[config.mk]
export PLATFORM = asap7
export DESIGN_NAME = hazard_ctrl
export DESIGN_NICKNAME = d
export VERILOG_FILES = /design/src/rtl/hazard_ctrl.sv
export SDC_FILE = /design/constraint.sdc
export NUM_CORES = 1
export LEC_CHECK = 0
export BUFFER_PORTS_ARGS = -buffer_cell BUFx4_ASAP7_75t_R
export CAP_MARGIN = 25
export CORE_UTILIZATION = 55
export CORNER = WC
export CTS_CLUSTER_SIZE = 16
export DETAILED_ROUTE_END_ITERATION = 10
export GPL_ROUTABILITY_DRIVEN = 1
export PLACE_DENSITY = 0.82
export SYNTH_ARGS = -nofsm -noshare
export SYNTH_HDL_FRONTEND = slang
export SYNTH_SLANG_ARGS = --single-unit
[constraint.sdc]
# times in ps, capacitances in fF
create_clock -name clk -period 675 [get_ports clk]
set_clock_uncertainty 5 [all_clocks]
set_input_delay 0 -clock clk [delete_from_list [all_inputs] [get_ports clk]]
set_output_delay 0 -clock clk [all_outputs]
set_load 0.5 [all_outputs]
[src/rtl/hazard_ctrl.sv]
// hazard_ctrl: pipeline hazard controller for the 5-stage core.
// Decides stall / bubble / flush for load-use hazards, multi-cycle mul/div
// occupancy of EX and taken-branch squash, and keeps saturating stall and
// flush performance counters.
module hazard_ctrl #(
    parameter int unsigned MD_TIMEOUT = 64,
    parameter int unsigned CNT_W      = 32,
    parameter int unsigned FCNT_W     = 16
) (
    input  logic              clk,
    input  logic              rst_n,
    input  logic [4:0]        id_sel_rs1_i,
    input  logic [4:0]        id_sel_rs2_i,
    input  logic              id_uses_rs1_i,
    input  logic              id_uses_rs2_i,
    input  logic              ex_valid_i,
    input  logic              ex_is_load_i,
    input  logic [4:0]        ex_sel_rd_i,
    input  logic              ex_md_start_i,
    input  logic              md_done_i,
    input  logic              ex_branch_taken_i,
    input  logic              perf_clr_i,
    output logic              stall_pc_o,
    output logic              stall_if_id_o,
    output logic              stall_id_ex_o,
    output logic              flush_if_id_o,
    output logic              bubble_ex_o,
    output logic              bubble_mem_o,
    output logic              md_busy_o,
    output logic              md_timeout_o,
    output logic              protocol_err_o,
    output logic [CNT_W-1:0]  stall_cnt_o,
    output logic [FCNT_W-1:0] flush_cnt_o
);

    localparam int unsigned TW = $clog2(MD_TIMEOUT);
    localparam logic [TW-1:0] TLIM = TW'(MD_TIMEOUT - 1);

    typedef enum logic {
        RUN,
        MD_WAIT
    } state_t;

    state_t            state_q;
    logic [TW-1:0]     tcnt_q;
    logic [CNT_W-1:0]  stall_cnt_q;
    logic [FCNT_W-1:0] flush_cnt_q;

    logic md_launch;
    logic load_use;
    logic flush_evt;

    assign md_launch = ex_md_start_i & ex_valid_i;
    assign load_use  = ex_valid_i & ex_is_load_i & (ex_sel_rd_i != 5'd0) &
                       ((id_uses_rs1_i & (id_sel_rs1_i == ex_sel_rd_i)) |
                        (id_uses_rs2_i & (id_sel_rs2_i == ex_sel_rd_i)));

    // Control outputs decoded from state and current inputs (act in the detect cycle)
    always_comb begin
        stall_pc_o     = 1'b0;
        stall_if_id_o  = 1'b0;
        stall_id_ex_o  = 1'b0;
        flush_if_id_o  = 1'b0;
        bubble_ex_o    = 1'b0;
        bubble_mem_o   = 1'b0;
        md_busy_o      = 1'b0;
        md_timeout_o   = 1'b0;
        protocol_err_o = 1'b0;
        flush_evt      = 1'b0;
        case (state_q)
            RUN: begin
                protocol_err_o = md_done_i;
                if (md_launch) begin
                    stall_pc_o    = 1'b1;
                    stall_if_id_o = 1'b1;
                    stall_id_ex_o = 1'b1;
                    bubble_mem_o  = 1'b1;
                    if (ex_branch_taken_i) begin
                        protocol_err_o = 1'b1;
                    end
                end else if (ex_branch_taken_i & ex_valid_i) begin
                    flush_if_id_o = 1'b1;
                    bubble_ex_o   = 1'b1;
                    flush_evt     = 1'b1;
                end else if (load_use) begin
                    stall_pc_o    = 1'b1;
                    stall_if_id_o = 1'b1;
                    bubble_ex_o   = 1'b1;
                end
            end
            MD_WAIT: begin
                md_busy_o = 1'b1;
                // md_done wins over the timeout when both land in the same cycle
                if (!md_done_i) begin
                    if (tcnt_q == TLIM) begin
                        md_timeout_o = 1'b1;
                    end else begin
                        stall_pc_o    = 1'b1;
                        stall_if_id_o = 1'b1;
                        stall_id_ex_o = 1'b1;
                        bubble_mem_o  = 1'b1;
                    end
                end
            end
            default: ;
        endcase
    end

    // FSM state and MD_WAIT timeout counter
    always_ff @(posedge clk) begin
        if (!rst_n) begin
            state_q <= RUN;
            tcnt_q  <= '0;
        end else begin
            case (state_q)
                RUN: begin
                    if (md_launch) begin
                        state_q <= MD_WAIT;
                        tcnt_q  <= '0;
                    end
                end
                MD_WAIT: begin
                    if (md_done_i || (tcnt_q == TLIM)) begin
                        state_q <= RUN;
                    end else begin
                        tcnt_q <= tcnt_q + TW'(1);
                    end
                end
                default: state_q <= RUN;
            endcase
        end
    end

    // Saturating performance counters; clear overrides increment
    always_ff @(posedge clk) begin
        if (!rst_n || perf_clr_i) begin
            stall_cnt_q <= '0;
            flush_cnt_q <= '0;
        end else begin
            if (stall_pc_o && (stall_cnt_q != '1)) begin
                stall_cnt_q <= stall_cnt_q + CNT_W'(1);
            end
            if (flush_evt && (flush_cnt_q != '1)) begin
                flush_cnt_q <= flush_cnt_q + FCNT_W'(1);
            end
        end
    end

    assign stall_cnt_o = stall_cnt_q;
    assign flush_cnt_o = flush_cnt_q;

endmodule

==> impl_metrics.yaml, run 1 <==
outcome:
  status: "finished clean"
synthesis:
  synth-main-ff-cell: "DFFHQNx1"
  async_flop_share_pct: 0
  synth_top_area_share_pct: 35.3
  ys_seq_area_share_pct: 35.3
  ys_warn_count: 1
  synth_xor_area_share_pct: 6.36
  synthAdderAreaFrac_pct: 0
  ys_types: 30
  synth_fp_nets: 394
  synth_cells: 369
  synth_area_leader_cell: "DFFHQNx1"
  synth_compound_gate_area_share_pct: 22.3
  syn_avg_cell_area_um2: 0.123
  netlist_top_cells_count: "55 x DFFHQNx1, 55 x INVx1, 25 x BUFx2, 24 x OAI21x1, 23 x OR3x1"
  synth_area_leaders: "DFFHQNx1 35%, OAI21x1 6.2%, XNOR2x2 5.7%"
  synthSimpleGateAreaFrac_pct: 24.5
  synthesis.area_um2: 45.4
  ys_ff_latch: 55
  synth_comb_area_leader: "simple AND/OR/NAND/NOR gates"
final_layout:
  area_growth_pct: 19.5
  multi_input_area_um2: 24.2
  drive_above_1_share_pct: 39.8
  final_area_um2: 54.3
  fin_util_pct: 67.5
  num_antenna_cells: 0
  regArea_um2: 16.0
  fillCellCount: 447
  layout.nets: 454
setup_path:
  cp.required_ps: 737
  crit_family: "simple AND/OR/NAND/NOR gates"
  end_kind: "flop"
  crit_fanout: 22
  r2r_slack_ps: 44
  worstPathBufferInverterCount: 0
  rr_endpoint: "stall_cnt_o[16]"
  ff2ff_path_depth: 6
  crit_chain: "OR4x1 > OR5x1 > OR2x2 > OA211x2 > NAND2x1 > AND3x1"
  crit_type: "reg2reg"
  setup.worst_path.start_class: "flop"
  worst-endpoint-arrival_ps: 693
  crit_path_top_delay_cell: "OR5x1"
  r2r_start: "stall_cnt_o[0]"
  cpPeakStageDelay_ps: 125
sta:
  worst_pin_slew_ps: 214
  max-slew-margin-rel_pct: 33.0
  tns_ps: 0
  final_hold_viol_count: 0
  rsz0062_at_grt: "false"
  fmax_mhz: 1580
  finalMaxSlewViolations: 0
  fin_crit_ps: 631
  min_period_over_period_pct: 93.6
  setup_violations: 0
route:
  detail-route-antenna-nets: 0
  drt_pre_antenna_iters: 3
  drc: 0
  vias: 3393
  routedWlPerCell_um: 1.73
  wirelength_um: 860
  drtIter0Drc: 68
  viasPerCell: 6.84
hold_path:
  min_path_cells: 4
  hold-path-endpoint: "flush_cnt_o[11]"
  hp-start: "ex_md_start_i"
  worstHoldPathType: "in2reg"
die:
  dieWidth_um: 11.1
  coreArea_um2: 80.4
  placementRows: 33
  dieArea_um2: 123
  start_util_pct: 56.5
  io_pins: 82
  dieHeight_um: 11.1
power_and_ir_drop:
  vdd_drop_max_v: 0.000807
  power_density_nw_per_um2: 2560
  p_leak_nw: 812
placement:
  place_area_um2: 52.8
  port_buffers: 81
  dp_hpwl_um: 655
  globalplace.congestion: 0.542
global_route:
  grt_pass1_vias: 3239
  grt_overflow: 0
  grt_pass1_wl_um: 1430
  grt_usage_pct: 8.69
  grt_max_degree: 42
clocking:
  clockBufferDepth: 2
  clk_latency_ps: 90
  ctsHoldBuffers: 6
  cts_buffers: 5
  cts_setup_buffers: 0
  cts_resized: 0
  path_clk_slew_ps: 81
  ctsRootBufferMaster: "BUFx2"
  htreeDepth: 2
  cts_tree: "done"
  cts.sinks: 55
job:
  maxCapViolations: 0
==> metal layers <==
| layer | global-route usage [%] | routed length, um |
|---|---|---|
| M7 | 0 | 0 |
| M6 | 0 | 0 |
| M5 | 2.35 | 29 |
| M4 | 4.20 | 99 |
| M3 | 17.1 | 412 |
| M2 | 18.7 | 318 |
==> worst max path at each step <==
| stage | startpoint | to | slack, ps | cells past startpoint |
|---|---|---|---|---|
| finish | stall_cnt_o[0] | stall_cnt_o[16] | 44 | 6 |
| detailed placement | stall_cnt_o[0] | stall_cnt_o[26] | 64 | 6 |
| global placement | stall_cnt_o[0] | stall_cnt_o[28] | 70 | 6 |
| global route | stall_cnt_o[0] | stall_cnt_o[13] | 27 | 6 |
| floorplan | stall_cnt_o[0] | stall_cnt_o[9] | 98 | 10 |
| CTS | stall_cnt_o[0] | stall_cnt_o[20] | 52 | 6 |
==> cell usage in the layout, fill, tap and decap left out, types with 2 or more instances in the layout <==
cell	Yosys	routed
DFFHQNx1	55	55
BUFx2	25	11
NOR2x1	16	16
INVx1	55	55
AND5x1	2	2
AOI211x1	5	5
AO21x1	16	16
NAND2x1	9	9
AND3x1	19	19
XOR2x2	2	2
AND4x1	4	4
OR2x2	9	9
OA211x2	20	20
AOI21x1	5	5
AND2x2	17	17
OAI21x1	24	24
OR4x1	14	14
OR5x1	8	8
XNOR2x2	16	16
OA21x2	9	9
OR3x1	23	23
BUFx4	0	81
==> cell families after synthesis <==
family | Yosys count
AND/OR/NAND/NOR | 121
flip-flops | 55
XOR/XNOR | 18
buffers and inverters | 89
AO/OA/AOI/OAI | 86
==> report_power, final <==
part | total, mW | switching (mW) | internal [mW]
logic | 0.0171 | 0.00788 | 0.00852
registers | 0.0764 | 0.000389 | 0.0759
clock network | 0.0456 | 0.0249 | 0.0207
total | 0.139 | 0.0332 | 0.105
==> tightest hold or removal path, stage by stage <==
cell	delay, ps
BUFx4	30
OR3x1	34
OAI21x1	16
OA211x2	50
==> sequential cells by signal, summed over array words and instances, names as in the netlist <==
signal and flops:
stall_cnt_o 32, tcnt_q 6, state_q 1, flush_cnt_o 16
==> final cells by class <==
cell class,instances,area share [%]
Clock inverter,1,0.188
Multi-Input combinational cell,225,44.5
Timing Repair Buffer,87,16.0
Inverter,55,4.43
Sequential cell,55,29.6
Tap cell,66,3.55
Clock buffer,7,1.69
==> through the flow <==
stage                     instances  setup slack [ps]  hold slack [ps]  total power [mW]
after floorplan                 369              98.4             19.9            0.0910
after global placement          482              70.1             53.5            0.0960
after detailed placement        482              64.5             53.8            0.0962
after CTS                       496              52.0            0.313             0.140
after global routing            496              26.7            0.194             0.142
final                           496              43.5             3.51             0.139
Power figures use the tool's default switching activity.
==> run 2: changes to the inputs <==
PLACE_DENSITY = default   (was 0.82)
PLACE_DENSITY_LB_ADDON = 0.1   (was default)
==> run 2 against run 1 <==
Effect of this change: sequential cell count unchanged; via count decreased by 0.15%; critical path type unchanged; utilization decreased by 0.091 points.
==> impl_metrics.yaml, run 2 (same netlist as run 1, synthesis figures left out) <==
sta:
  fin_crit_ps: 635
  setup_slack_ps: 40.5
  fmax_mhz: 1580
  max-slew-margin-rel_pct: 30.7
  rsz0062_at_grt: "false"
  setup_violations: 0
  finalMaxSlewViolations: 0
  tns_ps: 0
  final_hold_viol_count: 0
  min_period_over_period_pct: 94.0
  worst_pin_slew_ps: 222
route:
  drtIter0Drc: 88
  detail-route-antenna-nets: 0
  viasPerCell: 6.83
  routedWlPerCell_um: 1.68
  drt_pre_antenna_iters: 2
  wirelength_um: 835
  vias: 3388
  drc: 0
placement:
  globalplace.congestion: 0.530
  dp_hpwl_um: 632
  port_buffers: 81
  post-place-ws_ps: 60.6
final_layout:
  area_growth_pct: 19.4
  final_common_cell: "BUFx4"
  layout.nets: 455
  fin_util_pct: 67.4
  num_antenna_cells: 0
  largest_register_ff_count: 32
  fillCellCount: 449
  drive_above_1_share_pct: 39.8
  layout_common_cells: "81 x BUFx4, 55 x INVx1, 55 x DFFHQNx1, 24 x OAI21x1, 23 x OR3x1"
power_and_ir_drop:
  p_leak_nw: 810
  pwr-share-clk_pct: 30.9
  power_density_nw_per_um2: 2500
  seqPwrFrac_pct: 56.5
  power_frac_comb_pct: 12.6
  vdd_drop_max_v: 0.00102
  p_int_mw: 0.103
  switching_share_pct: 23.5
  p_switching_mw: 0.0317
die:
  coreArea_um2: 80.4
  dieArea_um2: 123
  placementRows: 33
  start_util_pct: 56.5
  dieWidth_um: 11.1
  dieHeight_um: 11.1
  io_pins: 82
hold_path:
  hold-path-endpoint: "stall_cnt_o[22]"
  hp-start: "perf_clr_i"
  worstHoldPathType: "in2reg"
  min_path_cells: 5
global_route:
  grt_pass1_wl_um: 1360
  grt_max_degree: 42
  grt_pass1_vias: 3112
  grt_usage_pct: 8.21
  grt_overflow: 0
outcome:
  status: "finished clean"
clocking:
  clockBufferDepth: 2
  htreeDepth: 2
  cts.sinks: 55
  ctsRootBufferMaster: "BUFx2"
  cts_buffers: 5
  cts_resized: 0
  path_clk_slew_ps: 79
  cts_tree: "done"
  clk_latency_ps: 89
setup_path:
  worst-endpoint-arrival_ps: 698
  end_kind: "flop"
  rr_endpoint: "stall_cnt_o[13]"
  setup.worst_path.start_class: "flop"
  crit_fanout: 28
  cp.required_ps: 738
  ff2ff_path_depth: 6
  r2r_slack_ps: 40
  r2r_start: "stall_cnt_o[0]"
  crit_type: "reg2reg"
job:
  maxCapViolations: 0
## run 2: changes by cell type in the layout (fill, tap and decap cells not counted)
| cell | change |
|---|---|
| BUFx2 | +1 |
| BUFx4f | -1 |
| INVx3 | +1 |
| INVx5 | -1 |
## run 2: final cells by class
type | instances | area, um^2 | share of cell area, %
multi-input cells | 225 | 24.2 | 44.6
flip-flops and latches | 55 | 16.0 | 29.6
repair buffers | 88 | 8.78 | 16.2
inverters | 55 | 2.41 | 4.44
well taps | 66 | 1.92 | 3.55
clock buffers | 6 | 0.802 | 1.48
clock inverters | 1 | 0.0729 | 0.135
## run 2: metal layers
metal  share of wire [%]  wire length (um)  vias up  track usage [%]
M1                     -                 -     1367                -
M2                    40               331     1782             18.6
M3                    46               380      195             15.2
M4                    11                92       44             4.04
M5                   3.6                30        0             2.42
M6                     0                 0        0                0
M7                     0                 0        -                0
## run 2: critical path, stage by stage (launching register included)
cell and delay (ps):
DFFHQNx1 121, OR4x1 85, OR5x1 126, NOR2x1 48, AO211x2 123, OA211x2 72
AO21x1 25
## run 2: how the worst max path moves through the flow
stage                   start               to  cells after the start
6_report       stall_cnt_o[0]  stall_cnt_o[13]                      6
5_1_grt        stall_cnt_o[0]  stall_cnt_o[20]                      6
4_1_cts        stall_cnt_o[0]  stall_cnt_o[20]                      6
3_5_place_dp   stall_cnt_o[0]  stall_cnt_o[28]                      6
3_3_place_gp   stall_cnt_o[0]  stall_cnt_o[28]                      6
2_1_floorplan  stall_cnt_o[0]   stall_cnt_o[9]                     10
## run 2: repair_timing
item | 4_1_cts | 5_1_grt
endpoints found under the setup margin | 0 | 0
hold buffers | 6 | 1
setup buffers | 0 | 0
hold endpoints to repair | 16 | 1
## run 2: per-stage QoR
| stage | instances | hold slack (ps) | total power [mW] | cell area, um^2 |
|---|---|---|---|---|
| 5_1_grt | 496 | 3.48 | 0.139 | 54.2 |
| 2_1_floorplan | 369 | 19.9 | 0.0910 | 45.4 |
| 3_3_place_gp | 482 | 52.9 | 0.0960 | 52.8 |
| 6_report | 496 | 4.78 | 0.135 | 54.2 |
| 3_5_place_dp | 482 | 53.1 | 0.0961 | 52.8 |
| 4_1_cts | 495 | 0.890 | 0.136 | 54.1 |
## run 2: power groups by stage
stage          Clock (mW)  Sequential, mW  Combinational, mW
5_1_grt            0.0445          0.0765             0.0178
2_1_floorplan           0          0.0794             0.0116
4_1_cts            0.0425          0.0764             0.0171
6_report           0.0418          0.0764             0.0171
3_3_place_gp            0          0.0795             0.0165
3_5_place_dp            0          0.0795             0.0166
==> run 3: changes to the inputs <==
GPL_TIMING_DRIVEN = 0   (was default)
SETUP_SLACK_MARGIN = 50.0   (was default)
==> run 3 against run 2 <==
Effect of this change: fmax rose by 4.5%; clock-buffer cell count up 1; register-to-register slack gained 27 ps; sequential share of layout area down 1.6 points; largest cell class unchanged.
==> impl_metrics.yaml, run 3 (same netlist as run 1, synthesis figures left out) <==
outcome:
  status: "finished clean"
final_layout:
  fillCellCount: 438
  area_growth_pct: 26.1
  layout.nets: 490
  drive_above_1_share_pct: 44.4
  regArea_um2: 16.0
  multi_input_area_um2: 24.2
  num_antenna_cells: 0
  largest_register_ff_count: 32
  layout_common_cells: "80 x BUFx4, 55 x INVx1, 55 x DFFHQNx1, 37 x BUFx2, 24 x OAI21x1"
  final_common_cell: "BUFx4"
sta:
  max-slew-margin-rel_pct: 59.5
  worst_pin_slew_ps: 130
  final_hold_viol_count: 0
  holdWs_ps: 3.22
  min_period_over_period_pct: 90.0
  setup_violations: 0
  fmax_mhz: 1650
  fin_crit_ps: 607
  tns_ps: 0
  finalMaxSlewViolations: 0
  setup_slack_ps: 67.6
  rsz0062_at_grt: "false"
global_route:
  grt_overflow: 0
  grt_pass1_wl_um: 1500
  grt_usage_pct: 9.15
  grt_max_degree: 18
  grt_pass1_vias: 3363
power_and_ir_drop:
  vdd_drop_max_v: 0.00118
  power_density_nw_per_um2: 2470
  p_leak_nw: 894
  power_mw: 0.141
die:
  placementRows: 33
  dieWidth_um: 11.1
  coreArea_um2: 80.4
  io_pins: 82
  dieArea_um2: 123
  start_util_pct: 56.5
  dieHeight_um: 11.1
clocking:
  cts.sinks: 55
  htreeDepth: 2
  clk_latency_ps: 92
  cts_buffers: 5
  clockBufferDepth: 2
  cts_tree: "done"
  path_clk_slew_ps: 81
  ctsRootBufferMaster: "BUFx2"
placement:
  port_buffers: 80
  dp_hpwl_um: 711
  post-place-ws_ps: 49.7
  globalplace.congestion: 0.536
hold_path:
  worstHoldPathType: "in2reg"
route:
  viasPerCell: 6.77
  drt_pre_antenna_iters: 2
  wl_m4_um: 105
  drc: 0
  wirelength_um: 916
  drtIter0Drc: 71
  routedWlPerCell_um: 1.72
  drt-m2-wl_um: 340
  wl_m3_um: 440
  detail-route-antenna-nets: 0
  vias: 3604
  highest_layer: "M5"
setup_path:
  setup.worst_path.start_class: "flop"
  crit_fanout: 10
  worst-endpoint-arrival_ps: 673
  crit_type: "reg2reg"
  end_kind: "flop"
  cp.required_ps: 741
job:
  maxCapViolations: 0
## run 3: cell types whose count changed in the layout (fill, tap and decap cells not counted)
cell    delta
BUFx2     +25
BUFx3      +7
BUFx6f     +3
BUFx4f     +2
BUFx4      -1
INVx3      -1
INVx5      +1
## run 3: path summary, 6_finish.rpt
check / slack (ps) / cells after the start / startpoint / to
worst max-delay path: 68 / 9 / stall_cnt_o[2] / stall_cnt_o[10]
worst min-delay path: 3 / 5 / perf_clr_i / stall_cnt_o[17]
worst max register to register: 68 / 9 / stall_cnt_o[2] / stall_cnt_o[10]
worst min register to register: 79 / 1 / stall_cnt_o[31] / stall_cnt_o[31]
## run 3: per-stage QoR
| stage | area [um^2] | util [%] | instances |
|---|---|---|---|
| final | 57.2 | 71.2 | 532 |
| after CTS | 57.2 | 71.1 | 532 |
| after detailed placement | 55.5 | 69.0 | 515 |
| after floorplan | 45.4 | - | 369 |
| after global routing | 57.2 | 71.2 | 532 |
| after global placement | 55.5 | 69.0 | 515 |
## run 3: what timing repair did
action | in CTS | in global routing
hold buffers | 6 | 0
setup endpoints to repair | 12 | 12
endpoints found under the hold margin | 16 | 0
resized for setup | 0 | 3
setup buffers | 3 | 0
## run 3: critical path: stages, from the launching register on
cell and delay, ps:
DFFHQNx1 105, OR4x1 83, OR5x1 85, BUFx6f 39, NOR2x1 34, AO211x2 51
BUFx2 60, BUFx4f 54, OA211x2 43, BUFx2 26
## run 3: metal layers
| metal | vias to the layer above | global-route usage (%) |
|---|---|---|
| M1 | 1438 | - |
| M2 | 1882 | 19.6 |
| M3 | 243 | 18.4 |
| M4 | 41 | 4.14 |
| M5 | 0 | 2.42 |
| M6 | 0 | 0 |
| M7 | - | 0 |
## run 3: cell type report
type	instances	area share (%)
buffer	34	4.97
clock buffer	7	1.61
clock inverter	1	0.178
inverter	55	4.20
multi-input combinational	225	42.2
sequential	55	28.0
tap	66	3.36
timing repair buffer	89	15.4
## run 3: where the power goes
group | switching (mW) | internal (mW)
Clock | 0.0253 | 0.0207
Sequential | 0.000267 | 0.0759
Combinational | 0.00863 | 0.00974
